The PDK used here is ASAP7 with modified .lib files: the timing, capacitance and power values were changed, while the .lef, .gds and wire RC files are unchanged. All results below are for the modified .lib, and differ from what the original PDK gives.

[src/rtl/div_issuer_pkg.sv]
// Shared widths, special constants and FSM encoding for the divide issuer.
// Included by the interface, the sign fix-up block and the issuer top.
package div_issuer_pkg;

    localparam int LEN_WORD     = 32;
    localparam int LEN_REG_ADDR = 5;

    localparam logic [LEN_WORD-1:0] ALL_ONES = 32'hFFFF_FFFF;
    localparam logic [LEN_WORD-1:0] INT_MIN  = 32'h8000_0000;

    typedef enum logic [1:0] {
        ST_IDLE  = 2'd0,
        ST_ISSUE = 2'd1,
        ST_WAIT  = 2'd2,
        ST_RESP  = 2'd3
    } state_t;

    // Two's-complement negate; INT_MIN negates to itself, which is the
    // magnitude the unsigned divider needs.
    function automatic logic [LEN_WORD-1:0] neg_word(input logic [LEN_WORD-1:0] v);
        return ~v + LEN_WORD'(1);
    endfunction

endpackage

[src/rtl/div_issuer_if.sv]
// Request, divider and writeback signal bundle for div_issuer.
// master = the issuer itself, slave = the core/divider/writeback environment.
interface div_issuer_if;
    import div_issuer_pkg::*;

    // Every valid/ready pair (req, wb) transfers on a rising clock edge where
    // both are high; the sender holds valid and payload stable until then.
    // The divider uses order/accepted, then reports completion with done.
    logic                    req_valid;
    logic                    req_ready;
    logic [LEN_WORD-1:0]     req_rs1;
    logic [LEN_WORD-1:0]     req_rs2;
    logic                    req_unsig;
    logic                    req_rem;
    logic [LEN_REG_ADDR-1:0] req_rd;

    logic                    div_order;
    logic                    div_accepted;
    logic                    div_done;
    logic [LEN_WORD-1:0]     div_rs1;
    logic [LEN_WORD-1:0]     div_rs2;
    logic                    div_unsig;
    logic                    div_rem_flag;
    logic [LEN_WORD-1:0]     div_result;

    logic                    wb_valid;
    logic                    wb_ready;
    logic [LEN_REG_ADDR-1:0] wb_rd;
    logic [LEN_WORD-1:0]     wb_data;

    modport master (
        input  req_valid, req_rs1, req_rs2, req_unsig, req_rem, req_rd,
        output req_ready,
        output div_order, div_rs1, div_rs2, div_unsig, div_rem_flag,
        input  div_accepted, div_done, div_result,
        output wb_valid, wb_rd, wb_data,
        input  wb_ready
    );

    modport slave (
        output req_valid, req_rs1, req_rs2, req_unsig, req_rem, req_rd,
        input  req_ready,
        input  div_order, div_rs1, div_rs2, div_unsig, div_rem_flag,
        output div_accepted, div_done, div_result,
        input  wb_valid, wb_rd, wb_data,
        output wb_ready
    );

endinterface

[src/rtl/div_sign_fix.sv]
// Converts signed operands to unsigned magnitudes for the divider and
// restores the sign of the returned quotient or remainder.
module div_sign_fix
    import div_issuer_pkg::*;
(
    input  logic [LEN_WORD-1:0] rs1,
    input  logic [LEN_WORD-1:0] rs2,
    input  logic                unsig,
    input  logic                rem,
    input  logic [LEN_WORD-1:0] raw_result,
    output logic [LEN_WORD-1:0] mag_rs1,
    output logic [LEN_WORD-1:0] mag_rs2,
    output logic [LEN_WORD-1:0] fixed_result
);

    logic negate;

    always_comb begin
        mag_rs1 = (!unsig && rs1[LEN_WORD-1]) ? neg_word(rs1) : rs1;
        mag_rs2 = (!unsig && rs2[LEN_WORD-1]) ? neg_word(rs2) : rs2;
        // Remainder follows the dividend; quotient is negative iff signs differ.
        if (rem) begin
            negate = !unsig && rs1[LEN_WORD-1];
        end else begin
            negate = !unsig && (rs1[LEN_WORD-1] ^ rs2[LEN_WORD-1]);
        end
        fixed_result = negate ? neg_word(raw_result) : raw_result;
    end

endmodule

[src/rtl/div_issuer.sv]
// Accepts a divide request, resolves divide-by-zero and signed overflow locally,
// otherwise issues unsigned magnitudes to the divider and writes back the result.
module div_issuer
    import div_issuer_pkg::*;
(
    input  logic         clk,
    input  logic         rstn,
    div_issuer_if.master bus,
    output logic         busy,
    output state_t       state_dbg
);

    state_t                  state_q;
    state_t                  state_d;
    logic                    live_q;
    logic [LEN_WORD-1:0]     rs1_q;
    logic [LEN_WORD-1:0]     rs2_q;
    logic                    unsig_q;
    logic                    rem_q;
    logic [LEN_REG_ADDR-1:0] rd_q;
    logic [LEN_WORD-1:0]     result_q;

    logic                    req_fire;
    logic                    div_zero;
    logic                    sig_ovf;
    logic                    special;
    logic [LEN_WORD-1:0]     special_result;
    logic                    done_fire;
    logic [LEN_WORD-1:0]     mag_rs1;
    logic [LEN_WORD-1:0]     mag_rs2;
    logic [LEN_WORD-1:0]     fixed_result;

    div_sign_fix u_sign_fix (
        .rs1          (rs1_q),
        .rs2          (rs2_q),
        .unsig        (unsig_q),
        .rem          (rem_q),
        .raw_result   (bus.div_result),
        .mag_rs1      (mag_rs1),
        .mag_rs2      (mag_rs2),
        .fixed_result (fixed_result)
    );

    assign req_fire = bus.req_valid && bus.req_ready;
    assign div_zero = (bus.req_rs2 == '0);
    assign sig_ovf  = !bus.req_unsig && (bus.req_rs1 == INT_MIN) && (bus.req_rs2 == ALL_ONES);
    assign special  = div_zero || sig_ovf;

    always_comb begin
        if (div_zero) begin
            special_result = bus.req_rem ? bus.req_rs1 : ALL_ONES;
        end else begin
            special_result = bus.req_rem ? '0 : INT_MIN;
        end
    end

    // A done pulse only counts once the divider has taken the order.
    assign done_fire = bus.div_done &&
                       ((state_q == ST_WAIT) || ((state_q == ST_ISSUE) && bus.div_accepted));

    always_ff @(posedge clk or negedge rstn) begin
        if (!rstn) begin
            state_q <= ST_IDLE;
        end else begin
            state_q <= state_d;
        end
    end

    always_comb begin
        state_d = state_q;
        case (state_q)
            ST_IDLE: begin
                if (req_fire) state_d = special ? ST_RESP : ST_ISSUE;
            end
            ST_ISSUE: begin
                if (bus.div_accepted) state_d = bus.div_done ? ST_RESP : ST_WAIT;
            end
            ST_WAIT: begin
                if (bus.div_done) state_d = ST_RESP;
            end
            ST_RESP: begin
                if (bus.wb_ready) state_d = ST_IDLE;
            end
            default: state_d = ST_IDLE;
        endcase
    end

    // live_q keeps req_ready low while reset is held and for no longer.
    always_ff @(posedge clk or negedge rstn) begin
        if (!rstn) begin
            live_q   <= 1'b0;
            rs1_q    <= '0;
            rs2_q    <= '0;
            unsig_q  <= 1'b0;
            rem_q    <= 1'b0;
            rd_q     <= '0;
            result_q <= '0;
        end else begin
            live_q <= 1'b1;
            if ((state_q == ST_IDLE) && req_fire) begin
                rs1_q   <= bus.req_rs1;
                rs2_q   <= bus.req_rs2;
                unsig_q <= bus.req_unsig;
                rem_q   <= bus.req_rem;
                rd_q    <= bus.req_rd;
                if (special) result_q <= special_result;
            end
            if (done_fire) result_q <= fixed_result;
        end
    end

    // Payload outputs are gated to their owning state so idle buses read zero.
    assign bus.req_ready    = live_q && (state_q == ST_IDLE);
    assign bus.div_order    = (state_q == ST_ISSUE);
    assign bus.div_rs1      = (state_q == ST_ISSUE) ? mag_rs1 : '0;
    assign bus.div_rs2      = (state_q == ST_ISSUE) ? mag_rs2 : '0;
    assign bus.div_unsig    = (state_q == ST_ISSUE);
    assign bus.div_rem_flag = (state_q == ST_ISSUE) && rem_q;
    assign bus.wb_valid     = (state_q == ST_RESP);
    assign bus.wb_rd        = (state_q == ST_RESP) ? rd_q : '0;
    assign bus.wb_data      = (state_q == ST_RESP) ? result_q : '0;
    assign busy             = (state_q != ST_IDLE);
    assign state_dbg        = state_q;

endmodule

[src/flat_wrapper.sv]
// flat-port wrapper written by rule: the top's interface ports become plain ports
module div_issuer_flat import div_issuer_pkg::*;
  (clk, rstn, busy, state_dbg, bus_req_valid, bus_req_rs1, bus_req_rs2, bus_req_unsig, bus_req_rem, bus_req_rd, bus_req_ready, bus_div_order, bus_div_rs1, bus_div_rs2, bus_div_unsig, bus_div_rem_flag, bus_div_accepted, bus_div_done, bus_div_result, bus_wb_valid, bus_wb_rd, bus_wb_data, bus_wb_ready);
  div_issuer_if bus_i ();
  input  logic clk;
  input  logic rstn;
  output logic busy;
  output state_t state_dbg;
  input wire logic [$bits(bus_i.req_valid)-1:0] bus_req_valid;
  input wire logic [$bits(bus_i.req_rs1)-1:0] bus_req_rs1;
  input wire logic [$bits(bus_i.req_rs2)-1:0] bus_req_rs2;
  input wire logic [$bits(bus_i.req_unsig)-1:0] bus_req_unsig;
  input wire logic [$bits(bus_i.req_rem)-1:0] bus_req_rem;
  input wire logic [$bits(bus_i.req_rd)-1:0] bus_req_rd;
  output wire logic [$bits(bus_i.req_ready)-1:0] bus_req_ready;
  output wire logic [$bits(bus_i.div_order)-1:0] bus_div_order;
  output wire logic [$bits(bus_i.div_rs1)-1:0] bus_div_rs1;
  output wire logic [$bits(bus_i.div_rs2)-1:0] bus_div_rs2;
  output wire logic [$bits(bus_i.div_unsig)-1:0] bus_div_unsig;
  output wire logic [$bits(bus_i.div_rem_flag)-1:0] bus_div_rem_flag;
  input wire logic [$bits(bus_i.div_accepted)-1:0] bus_div_accepted;
  input wire logic [$bits(bus_i.div_done)-1:0] bus_div_done;
  input wire logic [$bits(bus_i.div_result)-1:0] bus_div_result;
  output wire logic [$bits(bus_i.wb_valid)-1:0] bus_wb_valid;
  output wire logic [$bits(bus_i.wb_rd)-1:0] bus_wb_rd;
  output wire logic [$bits(bus_i.wb_data)-1:0] bus_wb_data;
  input wire logic [$bits(bus_i.wb_ready)-1:0] bus_wb_ready;
  assign bus_i.req_valid = bus_req_valid;
  assign bus_i.req_rs1 = bus_req_rs1;
  assign bus_i.req_rs2 = bus_req_rs2;
  assign bus_i.req_unsig = bus_req_unsig;
  assign bus_i.req_rem = bus_req_rem;
  assign bus_i.req_rd = bus_req_rd;
  assign bus_req_ready = bus_i.req_ready;
  assign bus_div_order = bus_i.div_order;
  assign bus_div_rs1 = bus_i.div_rs1;
  assign bus_div_rs2 = bus_i.div_rs2;
  assign bus_div_unsig = bus_i.div_unsig;
  assign bus_div_rem_flag = bus_i.div_rem_flag;
  assign bus_i.div_accepted = bus_div_accepted;
  assign bus_i.div_done = bus_div_done;
  assign bus_i.div_result = bus_div_result;
  assign bus_wb_valid = bus_i.wb_valid;
  assign bus_wb_rd = bus_i.wb_rd;
  assign bus_wb_data = bus_i.wb_data;
  assign bus_i.wb_ready = bus_wb_ready;
  div_issuer u_core (.clk(clk), .rstn(rstn), .bus(bus_i), .busy(busy), .state_dbg(state_dbg));
endmodule
[config.mk]
export PLATFORM = asap7
export DESIGN_NAME = div_issuer_flat
export DESIGN_NICKNAME = d
export VERILOG_FILES = /design/src/rtl/div_issuer_pkg.sv /design/src/rtl/div_issuer_if.sv /design/src/rtl/div_sign_fix.sv /design/src/rtl/div_issuer.sv /design/src/flat_wrapper.sv
export SDC_FILE = /design/constraint.sdc
export NUM_CORES = 1
export LEC_CHECK = 0
export BC_NLDM_LIB_FILES = /design/modified/asap7sc7p5t_AO_RVT_FF_nldm_211120.lib /design/modified/asap7sc7p5t_INVBUF_RVT_FF_nldm_220122.lib /design/modified/asap7sc7p5t_OA_RVT_FF_nldm_211120.lib /design/modified/asap7sc7p5t_SIMPLE_RVT_FF_nldm_211120.lib /design/modified/asap7sc7p5t_SEQ_RVT_FF_nldm_220123.lib
export BUFFER_PORTS_ARGS = -buffer_cell BUFx2_ASAP7_75t_R
export CORE_AREA = 1.5 1.5 16.3 16.5
export CORNER = BC
export DETAILED_ROUTE_END_ITERATION = 7
export DIE_AREA = 0 0 17.8 18
export GPL_TIMING_DRIVEN = 0
export PLACE_DENSITY = 0.82
export SLEW_MARGIN = 20
export SYNTH_ARGS = -nofsm -noshare
export SYNTH_HDL_FRONTEND = slang
export SYNTH_SLANG_ARGS = --single-unit
[constraint.sdc]
# times in ps, capacitances in fF
create_clock -name clk -period 547 [get_ports clk]
set_clock_uncertainty 20 [all_clocks]
set_input_delay 27.35 -clock clk [delete_from_list [all_inputs] [get_ports clk]]
set_output_delay 27.35 -clock clk [all_outputs]
set_load 1 [all_outputs]
[asap7_excerpts/config.mk]
# From asap7/config.mk (excerpt)
# The design's config.mk overrides what is set with ?=.
export DONT_USE_CELLS          = *x1p*_ASAP7* *xp*_ASAP7*
export DONT_USE_CELLS          += SDF* ICG*
export IO_PLACER_H             ?= M4
export IO_PLACER_V             ?= M5
export PLACE_DENSITY ?= 0.60
export MIN_ROUTING_LAYER       ?= M2
export MIN_CLK_ROUTING_LAYER   ?= M4
export MAX_ROUTING_LAYER       ?= M7
[asap7_excerpts/tech.lef]
# From asap7/lef/asap7_tech_1x_201209.lef (excerpt)
LAYER M1
  TYPE ROUTING ;
  DIRECTION VERTICAL ;
  PITCH 0.036 ;
  WIDTH 0.018 ;
END M1
LAYER M2
  TYPE ROUTING ;
  DIRECTION HORIZONTAL ;
  WIDTH 0.018 ;
  PITCH 0.045 0.036 ;
END M2
LAYER M3
  TYPE ROUTING ;
  DIRECTION VERTICAL ;
  PITCH 0.036 ;
  WIDTH 0.018 ;
END M3
LAYER M4
  TYPE ROUTING ;
  DIRECTION HORIZONTAL ;
  PITCH 0.048 ;
  WIDTH 0.024 ;
END M4
LAYER M5
  TYPE ROUTING ;
  DIRECTION VERTICAL ;
  PITCH 0.048 ;
  WIDTH 0.024 ;
END M5
LAYER M6
  TYPE ROUTING ;
  DIRECTION HORIZONTAL ;
  PITCH 0.064 ;
  WIDTH 0.032 ;
END M6
LAYER M7
  TYPE ROUTING ;
  DIRECTION VERTICAL ;
  PITCH 0.064 ;
  WIDTH 0.032 ;
  TYPE ROUTING ;
  DIRECTION VERTICAL ;
END M7
# From asap7/lef/asap7sc7p5t_28_R_1x_220121a.lef (excerpt)
SITE asap7sc7p5t
  CLASS CORE ;
  SIZE 0.054 BY 0.270 ;
END asap7sc7p5t
[asap7_excerpts/setRC.tcl]
# From asap7/setRC.tcl (excerpt)
# Resistance in kohm and capacitance in fF, per um of wire. Final timing uses extracted values instead.
set_layer_rc -layer M2 -resistance 4.62311E-02 -capacitance 1.84542E-01
set_layer_rc -layer M3 -resistance 3.63251E-02 -capacitance 1.53955E-01
set_layer_rc -layer M4 -resistance 2.03083E-02 -capacitance 1.89434E-01
set_layer_rc -layer M5 -resistance 1.93005E-02 -capacitance 1.71593E-01
set_layer_rc -layer M6 -resistance 1.18619E-02 -capacitance 1.76146E-01
set_layer_rc -layer M7 -resistance 1.25311E-02 -capacitance 1.47030E-01
set_wire_rc -signal -resistance 3.23151E-02 -capacitance 1.73323E-01
set_wire_rc -clock -resistance 5.13971E-02 -capacitance 1.44549E-01
[asap7_excerpts/modified/cells.lib]
/* modified .lib (not the original values) */
/* Excerpt of the modified library that the flow read. Cells: for some kinds of gate, the type with
   the most instances after synthesis of the first run. It also covers part of the worst setup path
   after synthesis of the first run. Some of that path's arcs have their delay table, with only the
   index points near the path's slews and loads. Where several tables fit an arc's edges, the
   slowest sets its delay; tables that set no delay on this path are left out. Further tables are
   examples, with their first few index points only. Units and nominal conditions, the same in each
   file, are given once. Other cells, attributes and tables are omitted. */
/* /design/modified/asap7sc7p5t_AO_RVT_FF_nldm_211120.lib (modified) */
library (asap7sc7p5t_AO_RVT_FF_nldm_211120) {
  delay_model : table_lookup;
  capacitive_load_unit (1,ff);
  leakage_power_unit : "1pW";
  time_unit : "1ps";
  voltage_unit : "1V";
  input_threshold_pct_fall : 50;
  input_threshold_pct_rise : 50;
  nom_voltage : 0.77;
  output_threshold_pct_fall : 50;
  output_threshold_pct_rise : 50;
  slew_lower_threshold_pct_fall : 10;
  slew_lower_threshold_pct_rise : 10;
  slew_upper_threshold_pct_fall : 90;
  slew_upper_threshold_pct_rise : 90;
  lu_table_template (delay_template_7x7_x1) {
    variable_1 : input_net_transition;
    variable_2 : total_output_net_capacitance;
  }
  power_lut_template (power_template_7x7_x1) {
    variable_1 : input_transition_time;
    variable_2 : total_output_net_capacitance;
  }
  cell (AO21x1_ASAP7_75t_R) {
    area : 0.08748;
    leakage_power () {
      value : 34.4463;
    }
    pin (Y) {
      direction : output;
      function : "(A1 * A2) + (B)";
      timing () {
        related_pin : "A2";
        timing_sense : positive_unate;
        timing_type : combinational;
        cell_rise (delay_template_7x7_x1) {
          index_1 ("20, 40");
          index_2 ("1.44, 2.88, 5.76");
          values ( \
            "29.5911, 36.2326, 48.6235", \
            "33.9426, 40.6831, 53.3779" \
          );
        }
      }
      internal_power () {
        related_pin : "B";
        when : "(!A1 * !A2)";
        rise_power (power_template_7x7_x1) {
          index_1 ("5, 10, 20");
          index_2 ("0.72, 1.44, 2.88");
          values ( \
            "0.129546, 0.13564, 0.140925", \
            "0.123325, 0.12834, 0.133811", \
            "0.119683, 0.124229, 0.130006" \
          );
        }
      }
    }
    pin (A1) {
      direction : input;
      capacitance : 0.682009;
    }
    pin (A2) {
      direction : input;
      capacitance : 0.69759;
    }
    pin (B) {
      direction : input;
      capacitance : 0.697909;
    }
  }
}
/* /design/modified/asap7sc7p5t_INVBUF_RVT_FF_nldm_220122.lib (modified) */
library (asap7sc7p5t_INVBUF_RVT_FF_nldm_211120) {
  lu_table_template (delay_template_7x7_x1) {
    variable_1 : input_net_transition;
    variable_2 : total_output_net_capacitance;
  }
  cell (BUFx2_ASAP7_75t_R) {
    area : 0.0729;
    leakage_power () {
      value : 39.1404;
    }
    pin (Y) {
      direction : output;
      function : "A";
      timing () {
        related_pin : "A";
        timing_sense : positive_unate;
        timing_type : combinational;
        cell_rise (delay_template_7x7_x1) {
          index_1 ("5, 10");
          index_2 ("1.44, 2.88, 5.76");
          values ( \
            "16.9396, 19.9925, 25.4059", \
            "18.975, 22.0201, 27.4369" \
          );
        }
      }
    }
    pin (A) {
      direction : input;
      capacitance : 0.461634;
    }
  }
  cell (INVx1_ASAP7_75t_R) {
    area : 0.04374;
    leakage_power () {
      value : 14.3511;
    }
    pin (Y) {
      direction : output;
      function : "!A";
      timing () {
        related_pin : "A";
        timing_sense : negative_unate;
        timing_type : combinational;
        cell_rise (delay_template_7x7_x1) {
          index_1 ("5, 10");
          index_2 ("0.72, 1.44");
          values ( \
            "6.8984, 9.52142", \
            "8.86151, 11.755" \
          );
        }
      }
    }
    pin (A) {
      direction : input;
      capacitance : 0.64953;
    }
  }
}
/* /design/modified/asap7sc7p5t_OA_RVT_FF_nldm_211120.lib (modified) */
library (asap7sc7p5t_OA_RVT_FF_nldm_211120) {
  lu_table_template (delay_template_7x7_x1) {
    variable_1 : input_net_transition;
    variable_2 : total_output_net_capacitance;
  }
  cell (OA21x2_ASAP7_75t_R) {
    area : 0.10206;
    leakage_power () {
      value : 95.8983;
    }
    pin (Y) {
      direction : output;
      function : "(A1 * B) + (A2 * B)";
      timing () {
        related_pin : "A1";
        timing_sense : positive_unate;
        timing_type : combinational;
        cell_rise (delay_template_7x7_x1) {
          index_1 ("5, 10, 20");
          index_2 ("1.44, 2.88");
          values ( \
            "19.5673, 22.7333", \
            "21.3957, 24.5624", \
            "24.9012, 28.0353" \
          );
        }
      }
    }
    pin (A1) {
      direction : input;
      capacitance : 0.674009;
    }
    pin (A2) {
      direction : input;
      capacitance : 0.706854;
    }
    pin (B) {
      direction : input;
      capacitance : 0.69359;
    }
  }
}
/* /design/modified/asap7sc7p5t_SIMPLE_RVT_FF_nldm_211120.lib (modified) */
library (asap7sc7p5t_SIMPLE_RVT_FF_nldm_250407) {
  lu_table_template (delay_template_7x7) {
    variable_1 : input_net_transition;
    variable_2 : total_output_net_capacitance;
  }
  power_lut_template (power_template_7x7) {
    variable_1 : input_transition_time;
    variable_2 : total_output_net_capacitance;
  }
  cell (AND2x4_ASAP7_75t_R) {
    area : 0.1458;
    pin (Y) {
      direction : output;
      function : "(A * B)";
      timing () {
        related_pin : "B";
        timing_sense : positive_unate;
        timing_type : combinational;
        cell_rise (delay_template_7x7) {
          index_1 ("20, 40");
          index_2 ("2.88, 5.76, 11.52");
          values ( \
            "31.6479, 36.0348, 43.5846", \
            "37.5123, 41.9605, 49.6435" \
          );
        }
      }
    }
    pin (A) {
      direction : input;
      capacitance : 0.902632;
    }
    pin (B) {
      direction : input;
      capacitance : 0.86984;
    }
  }
  cell (AND3x1_ASAP7_75t_R) {
    area : 0.08748;
    cell_leakage_power : 50.941;
    leakage_power () {
      value : 50.941;
    }
    pin (Y) {
      direction : output;
      function : "(A * B * C)";
    }
    pin (A) {
      direction : input;
      capacitance : 0.522658;
    }
    pin (B) {
      direction : input;
      capacitance : 0.489958;
    }
    pin (C) {
      direction : input;
      capacitance : 0.516334;
    }
  }
  cell (AND5x2_ASAP7_75t_R) {
    area : 0.2916;
    pin (Y) {
      direction : output;
      function : "(A * B * C * D * E)";
      timing () {
        related_pin : "C";
        timing_sense : positive_unate;
        timing_type : combinational;
        cell_rise (delay_template_7x7) {
          index_1 ("20, 40");
          index_2 ("5.76, 11.52");
          values ( \
            "65.0199, 80.8976", \
            "69.9718, 86.0132" \
          );
        }
      }
      timing () {
        related_pin : "D";
        timing_sense : positive_unate;
        timing_type : combinational;
        cell_rise (delay_template_7x7) {
          index_1 ("40, 80, 160");
          index_2 ("5.76, 11.52");
          values ( \
            "71.2689, 87.2498", \
            "76.7141, 92.9628", \
            "83.7821, 100.281" \
          );
        }
      }
      timing () {
        related_pin : "E";
        timing_sense : positive_unate;
        timing_type : combinational;
        cell_rise (delay_template_7x7) {
          index_1 ("40, 80, 160");
          index_2 ("5.76, 11.52, 23.04");
          values ( \
            "69.4967, 85.4338, 113.774", \
            "73.1484, 89.2948, 117.859", \
            "76.815, 93.2792, 122.055" \
          );
        }
      }
    }
    pin (A) {
      direction : input;
      capacitance : 0.869304;
    }
    pin (B) {
      direction : input;
      capacitance : 0.83088;
    }
    pin (C) {
      direction : input;
      capacitance : 0.856312;
    }
    pin (D) {
      direction : input;
      capacitance : 0.829672;
    }
    pin (E) {
      direction : input;
      capacitance : 0.820296;
    }
  }
  cell (NAND2x1_ASAP7_75t_R) {
    area : 0.08748;
    cell_leakage_power : 35.0509;
    leakage_power () {
      value : 35.0509;
    }
    pin (Y) {
      direction : output;
      function : "(!A) + (!B)";
      timing () {
        related_pin : "A";
        timing_sense : negative_unate;
        timing_type : combinational;
        cell_rise (delay_template_7x7) {
          index_1 ("5, 10");
          index_2 ("0.72, 1.44, 2.88");
          values ( \
            "8.29779, 10.4402, 14.6048", \
            "10.0516, 12.2068, 16.3997" \
          );
        }
      }
    }
    pin (A) {
      direction : input;
      capacitance : 1.1653;
    }
    pin (B) {
      direction : input;
      capacitance : 1.16699;
    }
  }
  cell (NOR2x1_ASAP7_75t_R) {
    area : 0.08748;
    cell_leakage_power : 19.7253;
    leakage_power () {
      value : 19.7253;
    }
    pin (Y) {
      direction : output;
      function : "(!A * !B)";
      timing () {
        related_pin : "A";
        timing_sense : negative_unate;
        timing_type : combinational;
        cell_rise (delay_template_7x7) {
          index_1 ("5, 10");
          index_2 ("0.72, 1.44, 2.88");
          values ( \
            "7.82545, 10.0042, 14.2655", \
            "9.23107, 11.4793, 15.762" \
          );
        }
      }
      internal_power () {
        related_pin : "B";
        rise_power (power_template_7x7) {
          index_1 ("5, 10");
          index_2 ("0.72, 1.44, 2.88");
          values ( \
            "0.530327, 0.542583, 0.55244", \
            "0.516701, 0.526865, 0.540259" \
          );
        }
      }
    }
    pin (A) {
      direction : input;
      capacitance : 0.795291;
    }
    pin (B) {
      direction : input;
      capacitance : 0.806059;
    }
  }
  cell (OR3x1_ASAP7_75t_R) {
    area : 0.08748;
    cell_leakage_power : 26.9385;
    leakage_power () {
      value : 26.9385;
    }
    pin (Y) {
      direction : output;
      function : "(A) + (B) + (C)";
      timing () {
        related_pin : "A";
        timing_sense : positive_unate;
        timing_type : combinational;
        cell_rise (delay_template_7x7) {
          index_1 ("5, 10, 20");
          index_2 ("0.72, 1.44, 2.88");
          values ( \
            "14.2793, 17.2545, 22.8311", \
            "16.2908, 19.2698, 24.8571", \
            "19.0384, 22.0603, 27.7241" \
          );
        }
      }
    }
    pin (A) {
      direction : input;
      capacitance : 0.719065;
    }
    pin (B) {
      direction : input;
      capacitance : 0.674506;
    }
    pin (C) {
      direction : input;
      capacitance : 0.710895;
    }
  }
  cell (TIEHIx1_ASAP7_75t_R) {
    area : 0.04374;
    cell_leakage_power : 0.458368;
    leakage_power () {
      value : 0.458368;
    }
    pin (H) {
      direction : output;
      function : "1";
    }
  }
  cell (XOR2x1_ASAP7_75t_R) {
    area : 0.17496;
    pin (Y) {
      direction : output;
      function : "(A * !B) + (!A * B)";
      timing () {
        related_pin : "B";
        timing_sense : positive_unate;
        timing_type : combinational;
        when : "!A";
        cell_rise (delay_template_7x7) {
          index_1 ("20, 40");
          index_2 ("0.72, 1.44");
          values ( \
            "23.2169, 25.9991", \
            "27.2707, 30.0312" \
          );
        }
      }
    }
    pin (A) {
      direction : input;
      capacitance : 1.47939;
    }
    pin (B) {
      direction : input;
      capacitance : 1.47632;
    }
  }
  cell (XOR2x2_ASAP7_75t_R) {
    area : 0.16038;
    cell_leakage_power : 107.25;
    leakage_power () {
      value : 107.25;
    }
    pin (Y) {
      direction : output;
      function : "(A * !B) + (!A * B)";
    }
    pin (A) {
      direction : input;
      capacitance : 0.866369;
    }
    pin (B) {
      direction : input;
      capacitance : 0.941114;
    }
  }
}
/* /design/modified/asap7sc7p5t_SEQ_RVT_FF_nldm_220123.lib (modified) */
library (asap7sc7p5t_SEQ_RVT_FF_nldm_220123) {
  lu_table_template (delay_template_7x7) {
    variable_1 : input_net_transition;
    variable_2 : total_output_net_capacitance;
  }
  power_lut_template (passive_power_template_7x1) {
    variable_1 : input_transition_time;
  }
  cell (DFFASRHQNx1_ASAP7_75t_R) {
    area : 0.37908;
    leakage_power () {
      value : 131.563;
    }
    pin (QN) {
      direction : output;
      function : "IQN";
      timing () {
        related_pin : "CLK";
        timing_sense : non_unate;
        timing_type : rising_edge;
        cell_rise (delay_template_7x7) {
          index_1 ("5, 10");
          index_2 ("2.88, 5.76");
          values ( \
            "81.0344, 97.971", \
            "83.7084, 100.641" \
          );
        }
      }
    }
    pin (CLK) {
      direction : input;
      capacitance : 0.442774;
      internal_power () {
        when : "(!D * !RESETN * !SETN * !QN)";
        rise_power (passive_power_template_7x1) {
          index_1 ("5, 10, 20");
          values ( \
            "0.291015, 0.286804, 0.282726" \
          );
        }
      }
    }
    pin (D) {
      direction : input;
      capacitance : 0.548618;
    }
    pin (RESETN) {
      direction : input;
      capacitance : 0.70656;
    }
    pin (SETN) {
      direction : input;
      capacitance : 1.02472;
    }
    ff (IQN,IQNN) {
      clear : "!SETN";
      clocked_on : "CLK";
      next_state : "!D";
      preset : "!RESETN";
    }
  }
}
Results with the modified .lib:
## Use of the excerpt's cells after synthesis of the first run

Instances and area:

| cell | count | area (sq um) |
|---|---|---|
| NOR2x1 | 119 | 10.410 |
| AO21x1 | 118 | 10.323 |
| DFFASRHQNx1 | 106 | 40.182 |
| BUFx2 | 64 | 4.666 |
| AND3x1 | 59 | 5.161 |
| OR3x1 | 50 | 4.374 |
| OA21x2 | 46 | 4.695 |
| XOR2x2 | 45 | 7.217 |
| INVx1 | 33 | 1.443 |
| NAND2x1 | 31 | 2.712 |
| AND5x2 | 4 | 1.166 |
| AND2x4 | 3 | 0.437 |
| XOR2x1 | 1 | 0.175 |
| TIEHIx1 | 1 | 0.044 |
| types not in the excerpt (22) | 244 | 27.367 |
| total | 924 | 120.372 |

## Cell delays on the worst setup path before layout of the first run

OpenSTA, ideal clock, no wires.

| launch | value |
|---|---|
| path kind | reg2out |
| clock arrival at the launching flip-flop | 0.0 ps |

Arcs:

| cell | pins | edge in and out | input slew (ps) | load capacitance (fF) | arc delay (ps) |
|---|---|---|---|---|---|
| DFFASRHQNx1 | CLK->QN | rise->rise | 0.0 | 3.08 | 79.5 |
| AND5x2 | D->Y | rise->rise | 50.0 | 3.69 | 66.9 |
| AND5x2 | C->Y | rise->rise | 33.9 | 6.18 | 69.6 |
| AND5x2 | E->Y | rise->rise | 46.5 | 2.91 | 62.2 |
| AND4x2 | D->Y | rise->rise | 30.0 | 3.08 | 56.8 |
| AO21x1 | A2->Y | rise->rise | 30.9 | 1.48 | 32.1 |
| XOR2x1 | B->Y | rise->rise | 20.3 | 0.87 | 23.9 |
| AND2x4 | B->Y | rise->rise | 23.7 | 1.00 | 29.9 |

| end of the path | value |
|---|---|
| arrival time | 420.8 ps |
| data required time | 499.6 ps |
| setup slack | 78.8 ps |

Results with the modified .lib:
==> results of run 1 <==
[repair_timing]
action / in CTS / in global routing
hold buffers: 250 / 3
endpoints found under the hold margin: 199 / 3
setup endpoints to repair: 7 / 7
pin swaps: 5 / 8
setup buffers: 12 / 13
resized for setup: 2 / 3
[power by group]
group          leakage [µW]  internal [µW]  switching (µW)
Sequential          0.00844            434             143
Clock              0.000491           40.8            97.8
Combinational        0.0445            856             686
[worst register-to-register path, delay by kind of cell (launching register included)]
kind / cells / stage delay, ps
DFF: 1 / 74
and+or+nand+nor: 4 / 109
buffers and inverters: 5 / 171
AOI/OAI and AO/OA: 2 / 54
[registers in the layout, summed over array words and instances (netlist names)]
signal            flops
u_core.unsig_q        1
u_core.result_q      32
u_core.rs2_q         32
u_core.state_dbg      2
u_core.rem_q          1
u_core.live_q         1
u_core.rs1_q         32
u_core.rd_q           5
[cells in the mapped netlist (3+ instances only)]
cell	instances	area, µm²
AND4x1	20	2.04
OR4x1	24	2.45
AND4x2	7	0.816
AO21x1	118	10.3
OR3x4	3	0.394
AND5x1	11	1.28
NAND3x1	3	0.481
BUFx2	64	4.67
AND2x4	3	0.437
AND3x1	59	5.16
INVx1	33	1.44
NOR2x1	119	10.4
OR2x2	17	1.49
OAI21x1	35	4.08
XOR2x2	45	7.22
BUFx3	3	0.262
OR5x1	6	0.700
AND2x2	50	4.37
OA21x2	46	4.69
XNOR2x2	14	2.25
OA211x2	18	2.10
BUFx6f	6	0.875
OR3x1	50	4.37
AND5x2	4	1.17
NAND2x1	31	2.71
DFFASRHQNx1	106	40.2
AO221x1	15	2.19
AOI21x1	6	0.700
[final cells by class]
class	instances	share of cell area
Multi-Input combinational cell	710	0.437
Sequential cell	106	0.240
Timing Repair Buffer	497	0.222
Buffer	74	0.0359
Tie cell	107	0.0280
Tap cell	110	0.0192
Inverter	33	0.00864
Clock buffer	10	0.00619
Clock inverter	6	0.00279
[stage by stage]
stage	setup TNS (ps)	hold slack [ps]	cell area (µm²)	instances
finish	-2.57	0.927	167	1653
CTS	0	0.176	165	1637
global route	-17.1	0.165	167	1653
detailed placement	0	10.5	145	1359
floorplan	0	-22.2	125	1030
global placement	0	28.4	144	1357
[cells in the final DEF, fill, tap and decap left out, types with 45 or more instances in the layout]
| cell | Yosys | final |
|---|---|---|
| AND2x2 | 50 | 50 |
| AND3x1 | 59 | 58 |
| AO21x1 | 118 | 118 |
| BUFx2 | 64 | 531 |
| DFFASRHQNx1 | 106 | 106 |
| NOR2x1 | 119 | 119 |
| OA21x2 | 46 | 46 |
| OR3x1 | 50 | 50 |
| TIEHIx1 | 1 | 107 |
| XOR2x2 | 45 | 45 |
[cells by family after synthesis]
logic type,count (synthesis)
other,1
buffers and inverters,107
and+or+nand+nor,411
AOI/OAI and AO/OA,239
DFF,106
xor gates and xnor gates,60
[path summary, 6_finish.rpt]
kind	start	to	depth (start not counted)
worst max-delay path	u_core.rs1_q[5]	bus_div_rs1[28]	9
worst min-delay path	bus_div_result[29]	u_core.result_q[29]	4
worst max register to register	u_core.state_dbg[1]	u_core.result_q[16]	11
worst min register to register	u_core.result_q[28]	u_core.result_q[28]	1
max in group asynchronous	rstn	u_core.rs2_q[4]	6
min in group asynchronous	rstn	u_core.rs1_q[14]	5
[metal layers]
metal / wire, µm / global-route usage
M7: 9 / 0.00248
M6: 3 / 0.000191
M5: 298 / 0.0667
M4: 650 / 0.0447
M3: 2050 / 0.311
M2: 1150 / 0.302
==> results_dict.tcl, run 1 <==
set metrics [dict create \
    cts-root-buf "BUFx4" \
    period_needed_ps 550 \
    grt_pass1_wl_um 6080 \
    die_w_um 17.8 \
    vias 12600 \
    drt_wl_total_um 4170 \
    worstPathMaxFanout 7 \
    required_ps 500 \
    final-seq-area_um2 40.2 \
    ys_warn_count 1 \
    max_freq_mhz 1820 \
    rrSetupSlack_ps 99 \
    ys_seq_area_frac 0.334 \
    cp_cell_sequence "AND5x2 -> AND5x2 -> AND3x1 -> BUFx3 -> AND4x2 -> AO21x1 -> XOR2x2 -> AND2x4 -> BUFx2" \
    tightest_slew_ps 128 \
    die_h_um 18 \
    row_count 55 \
    async_reset_ff_frac 1.00 \
    syn_to_final_growth_pct 38.9 \
    grtUsageTotal 0.149 \
    h-tree-depth 3 \
    synth-seq-cells 106 \
    slew_violations 0 \
    clkSinkCount 106 \
    hold_class "in2reg" \
    cpMaxStageDelayCell "DFFASRHQNx1" \
    io_buffers 217 \
    synth_compound_area_frac 0.201 \
    n_fill_cell 1025 \
    vias_per_cell 7.60 \
    synth_ff_type "DFFASRHQNx1" \
    cp_num_buf_inv 2 \
    synth_xor_xnor_area_share 0.0801 \
    postRouteAntennaNets 0 \
    setup_violations 1 \
    yosys.area_share.adder 0 \
    worst_slack_ps -2.57 \
    syn_area_per_cell_um2 0.130 \
    max_slew_margin 0.601 \
    postLayoutCoreUtil 0.764 \
    cp.arrival_ps 502 \
    yosys.area_share.simple 0.323 \
    dr.pass1.iters 4 \
    drc 0 \
    slowest_delay_ps 100 \
    drt-initial-drc-count 359 \
    dieArea_um2 320 \
    violations "setup timing" \
    timing.max_cap.violations 0 \
    synth_area_um2 120 \
    synth.distinct_cells 36 \
    path_common_cell "AND5x2" \
    antennaDiodeCount 0 \
    grt_pass1_vias 11400 \
    wl_per_cell_um 2.52 \
    hpwl_um 2790 \
    start_kind "register" \
    initial_core_util 0.550 \
    status "complete, but fails checks" \
    end_kind "output pin" \
    gp_congestion 0.592 \
    dpl_worst_slack_ps 42.8 \
    synthCells 924 \
    grt_max_degree 42 \
    p_per_area_nw_per_um2 13500 \
    clk_path_buf_depth 2 \
    rsz0062_at_grt "true" \
    multiInputGateArea_um2 73.0 \
    finalHoldViolCount 0 \
    cts_buffers 9 \
    grt_overflow 0 \
    total_power_uw 2260 \
    final_net_count 1647 \
    worstSetupPathType "reg2out" \
    leakage_uw 0.0534 \
    synth_comb_area_leader "simple AND/OR/NAND/NOR gates" \
    layout-drive-gt1-share 0.518 \
    cp_top_family "simple AND/OR/NAND/NOR gates" \
    clkTransAtPathRegs_ps 30 \
    cts_tree "done" \
    clkLatencyLatePin_ps 68 \
    io_pins 218 \
    irDropWorstVdd_mv 4.35 \
    fin_crit_sh 1.00 \
    core_um2 219 \
]
Power figures use the tool's default switching activity.
==> run 2, diff against run 1 <==
- SETUP_SLACK_MARGIN: not set -> 15.0
- SLEW_MARGIN: 20 -> not set
Results with the modified .lib:
==> run 2 against run 1 <==
- critical endpoint unchanged
- sequential power down 0.7%
- clock power up 14%
- critical path depth up 1
- fmax up 2.3%
- the run now ends clean
- core utilization up 1.0 points
- final cell count up 1.0%
- count of clock-buffer cells in the layout up 2
- worst setup slack better by 13 ps
- sequential share of layout area down 0.31 points
==> results_dict.tcl, run 2 (synthesis results as in run 1) <==
set metrics [dict create \
    core_um2 219 \
    cts_buffers 9 \
    row_count 55 \
    r2r-start "u_core.state_dbg[1]" \
    fin_crit_sh 0.982 \
    io_buffers 217 \
    hpwl_um 2790 \
    start_kind "register" \
    rrSetupSlack_ps 97 \
    r2r_cells 11 \
    syn_to_final_growth_pct 40.7 \
    slowest_delay_ps 78 \
    timing.max_cap.violations 0 \
    setup_violations 0 \
    irDropWorstVdd_mv 4.33 \
    final_common_cell "BUFx2" \
    vias_per_cell 7.56 \
    max_slew_margin 0.741 \
    required_ps 500 \
    drt_wl_total_um 4170 \
    most-common-layout-cells "BUFx2, NOR2x1, AO21x1" \
    clkSinkCount 106 \
    slew_violations 0 \
    gp_congestion 0.592 \
    worstSetupPathType "reg2out" \
    whs_ps 0.796 \
    dieArea_um2 320 \
    top_regs "u_core.result_q (32), u_core.rs1_q (32), u_core.rs2_q (32)" \
    grt_pass1_vias 11200 \
    grt_pass1_wl_um 6000 \
    worstPathMaxFanout 3 \
    clkTransAtPathRegs_ps 34 \
    fin_area_um2 169 \
    status "complete, no violations" \
    rsz0062_at_grt "true" \
    cts_tree "done" \
    grtUsageTotal 0.146 \
    dr.pass1.iters 4 \
    worst_slack_ps 10.0 \
    finalHoldViolCount 0 \
    antennaDiodeCount 0 \
    final_net_count 1664 \
    final-seq-area_um2 40.2 \
    initial_core_util 0.550 \
    max_freq_mhz 1860 \
    multiInputGateArea_um2 73.1 \
    tightest_slew_ps 82.8 \
    h-tree-depth 3 \
    cp.arrival_ps 490 \
    postRouteAntennaNets 0 \
    clkLatencyLatePin_ps 68 \
    die_w_um 17.8 \
    io_pins 218 \
    drt-initial-drc-count 367 \
    leakage_uw 0.0544 \
    placed_area_um2 145 \
    cts-root-buf "BUFx4" \
    hold_class "in2async" \
    p_per_area_nw_per_um2 13700 \
    grt_max_degree 48 \
    vias 12600 \
    dpl_worst_slack_ps 42.8 \
    clk_path_buf_depth 2 \
    period_needed_ps 537 \
    layout-drive-gt1-share 0.524 \
    die_h_um 18 \
    cp_cell_sequence "BUFx3 -> AND5x2 -> AND5x2 -> AND3x1 -> BUFx3 -> AND4x2 -> AO21x1 -> XOR2x2 -> AND2x4 -> BUFx6f" \
    r2r-end "u_core.result_q[16]" \
    finalSetupTns_ps 0 \
    end_kind "output pin" \
    drc 0 \
    cpMaxStageDelayCell "DFFASRHQNx1" \
    wl_per_cell_um 2.49 \
    n_fill_cell 989 \
    grt_overflow 0 \
]
run 2: area by class of cell:
cell class,instances,share of cell area
well taps,110,0.0189
plain buffers,74,0.0355
clock buffers,12,0.00939
repair buffers,514,0.229
multi-input cells,710,0.432
inverters,33,0.00852
tie cells,107,0.0276
flip-flops and latches,106,0.237
clock inverters,4,0.00198
run 2: worst max-delay path by stage:
| stage | slack (ps) | from | to |
|---|---|---|---|
| 6_report | 10 | u_core.rs1_q[6] | bus_div_rs1[28] |
| 5_1_grt | 2 | u_core.rs1_q[6] | bus_div_rs1[28] |
| 4_1_cts | 15 | u_core.rs1_q[0] | bus_div_rs1[25] |
| 3_5_place_dp | 43 | u_core.rs2_q[3] | bus_div_rs2[30] |
| 3_3_place_gp | 44 | u_core.rs2_q[3] | bus_div_rs2[30] |
| 2_1_floorplan | 79 | u_core.rs2_q[3] | bus_div_rs2[30] |
run 2: layer usage:
metal | track usage | vias up | routed length (µm)
M4 | 0.0441 | 283 | 669
M1 | - | 4395 | -
M5 | 0.0550 | 2 | 283
M3 | 0.308 | 1467 | 2050
M7 | 0 | - | 0
M2 | 0.303 | 6485 | 1160
M6 | 0 | 0 | 1
run 2: worst max-delay path: cells and delay by family, from the launching register on:
kind	cells	cell delay [ps]
AO/OA/AOI/OAI	1	28
XOR/XNOR	1	35
flip-flops	1	78
AND/OR/NAND/NOR	5	219
buffers and inverters	3	60
run 2: per-stage QoR:
step	cells	total power, µW	utilization
after floorplan	1030	1660	-
after global placement	1357	1920	0.658
after detailed placement	1359	1940	0.661
after CTS	1640	2220	0.759
after global routing	1670	2380	0.773
final	1670	2320	0.773
run 2: what timing repair did:
item	in CTS	in global routing
hold buffers	249	2
gates cloned	0	0
setup buffers	16	28
resized for setup	3	7
endpoints found under the setup margin	13	12
endpoints found under the hold margin	197	2
pin swaps	8	12
run 2: where the power goes:
group / total [µW] / switching, µW / internal, µW
logic: 1580 / 703 / 881
registers: 574 / 140 / 434
clock network: 158 / 97.1 / 60.7
==> run 3, diff against run 2 <==
- RECOVER_POWER: not set -> 100
Results with the modified .lib:
==> run 3 against run 2 <==
- register-to-register slack barely moved
- sequential power is essentially flat
- fmax about the same
- count of clock-buffer cells in the layout did not move
- worst setup slack better by 0.36 ps
- non-clock buffer count unchanged
- combinational power about the same
- sequential share of layout area up 0.13 points
- global-route usage did not move
- critical path depth shrank 2
- critical endpoint is now bus_div_rs1[30]
- highest routed layer is now M5
- core utilization decreased by 0.43 points
- hold slack improved by 0.36 ps
- critical path type unchanged
==> results_dict.tcl, run 3 (synthesis results as in run 1) <==
set metrics [dict create \
    grt_max_degree 48 \
    period_needed_ps 537 \
    power_frac_comb 0.683 \
    max_slew_margin 0.359 \
    top_regs "u_core.result_q (32), u_core.rs1_q (32), u_core.rs2_q (32)" \
    vias 12700 \
    p_seq_frac 0.249 \
    dr_wl_m4_um 695 \
    cp_cell_sequence "AND5x2 -> AND5x2 -> AND2x2 -> AND5x1 -> AND3x1 -> OR3x1 -> AND3x1 -> BUFx2" \
    whs_ps 1.16 \
    hpwl_um 2790 \
    grt_overflow 0 \
    drt-m2-wl_um 1140 \
    dieArea_um2 320 \
    rsz0062_at_grt "true" \
    clkSinkCount 106 \
    most-common-layout-cells "BUFx2, NOR2x1, AO21x1" \
    hold_class "in2async" \
    cp_top_family "simple AND/OR/NAND/NOR gates" \
    worstSetupPathType "reg2out" \
    core_um2 219 \
    required_ps 500 \
    vias_per_cell 7.60 \
    initial_core_util 0.550 \
    row_count 55 \
    gp_congestion 0.592 \
    m3_length_um 2040 \
    grt_pass1_vias 11200 \
    slowest_delay_ps 91 \
    final_common_cell "BUFx2" \
    p_per_area_nw_per_um2 13700 \
    drt-initial-drc-count 350 \
    cts_tree "done" \
    status "complete, no violations" \
    syn_to_final_growth_pct 39.9 \
    clkTransAtPathRegs_ps 32 \
    multiInputGateArea_um2 72.9 \
    clkLatencyLatePin_ps 68 \
    io_pins 218 \
    setup_violations 0 \
    timing.max_cap.violations 0 \
    finalSetupTns_ps 0 \
    drt_wl_total_um 4170 \
    switching_power_uw 938 \
    cp.arrival_ps 489 \
    final_net_count 1664 \
    power.share.clock 0.068 \
    dr.pass1.iters 4 \
    end_kind "output pin" \
    finalHoldViolCount 0 \
    total_power_uw 2310 \
    io_buffers 217 \
    postRouteAntennaNets 0 \
    antennaDiodeCount 0 \
    cpMaxStageDelayCell "DFFASRHQNx1" \
    final-seq-area_um2 40.2 \
    h-tree-depth 3 \
    cts_buffers 9 \
    grtUsageTotal 0.146 \
    fin_crit_sh 0.981 \
    switching_share 0.406 \
    die_h_um 18 \
    n_fill_cell 1007 \
    internal-power_uw 1370 \
    tightest_slew_ps 205 \
    wl_per_cell_um 2.49 \
    max_freq_mhz 1860 \
    slew_violations 0 \
    drc 0 \
    cts-root-buf "BUFx4" \
    worstPathMaxFanout 3 \
    layout-drive-gt1-share 0.522 \
    leakage_uw 0.0538 \
    clk_path_buf_depth 2 \
    grt_pass1_wl_um 6000 \
    start_kind "register" \
    cp_num_buf_inv 1 \
    die_w_um 17.8 \
    irDropWorstVdd_mv 4.11 \
]
[run 3: through the flow]
step	cells	area [µm²]	util	worst slack, ps
finish	1670	168	0.769	10.4
global route	1670	168	0.769	3.15
CTS	1640	166	0.759	15.0
global placement	1357	144	0.658	43.9
floorplan	1030	125	-	78.8
detailed placement	1359	145	0.661	42.8
[run 3: worst paths after layout]
check	start	end	slack [ps]	cells after the start
min	rstn	u_core.rs1_q[11]	1	6
min in group clk	bus_div_result[7]	u_core.result_q[7]	1	4
min reg2reg	u_core.result_q[28]	u_core.result_q[28]	53	1
max reg2reg	u_core.state_dbg[1]	u_core.result_q[16]	97	11
max in group asynchronous	rstn	u_core.rs2_q[1]	368	7
max	u_core.rs1_q[7]	bus_div_rs1[30]	10	8
[run 3: metal layers]
metal,part of all wire,up-vias,global-route usage
M6,0,0,0
M3,0.49,1546,0.308
M7,0,-,0
M5,0.070,0,0.0550
M1,-,4395,-
M2,0.27,6450,0.303
M4,0.17,299,0.0441
[run 3: final cells by class]
type,count,area share
tie,107,0.0278
multi-input combinational,710,0.433
inverter,33,0.00857
clock buffer,12,0.00944
sequential,106,0.239
clock inverter,4,0.00199
timing repair buffer,514,0.226
buffer,74,0.0350
tap,110,0.0190
[run 3: what timing repair did]
item                                    in CTS  in global routing
setup buffers                               16                 28
hold buffers                               249                  2
gates resized for setup                      3                  7
hold endpoints to repair                   197                  2
pin swaps                                    8                 12
gates cloned                                 0                  0
endpoints found under the setup margin      13                 12
[run 3: worst register-to-register path, stage delays in order (launching register included)]
cell	delay [ps]
DFFASRHQNx1	74
BUFx2	32
AND4x1	42
BUFx2	34
NAND3x1	12
OA33x2	32
BUFx2	32
AND2x2	38
BUFx2	31
BUFx2	42
NAND2x1	17
OA21x2	22
[run 3: power groups by stage]
| stage | Clock, µW | Combinational, µW | Sequential [µW] |
|---|---|---|---|
| after floorplan | 0 | 1110 | 558 |
| after global placement | 0 | 1340 | 580 |
| after detailed placement | 0 | 1360 | 581 |
| after CTS | 153 | 1500 | 567 |
| after global routing | 163 | 1630 | 579 |
| final | 158 | 1580 | 574 |
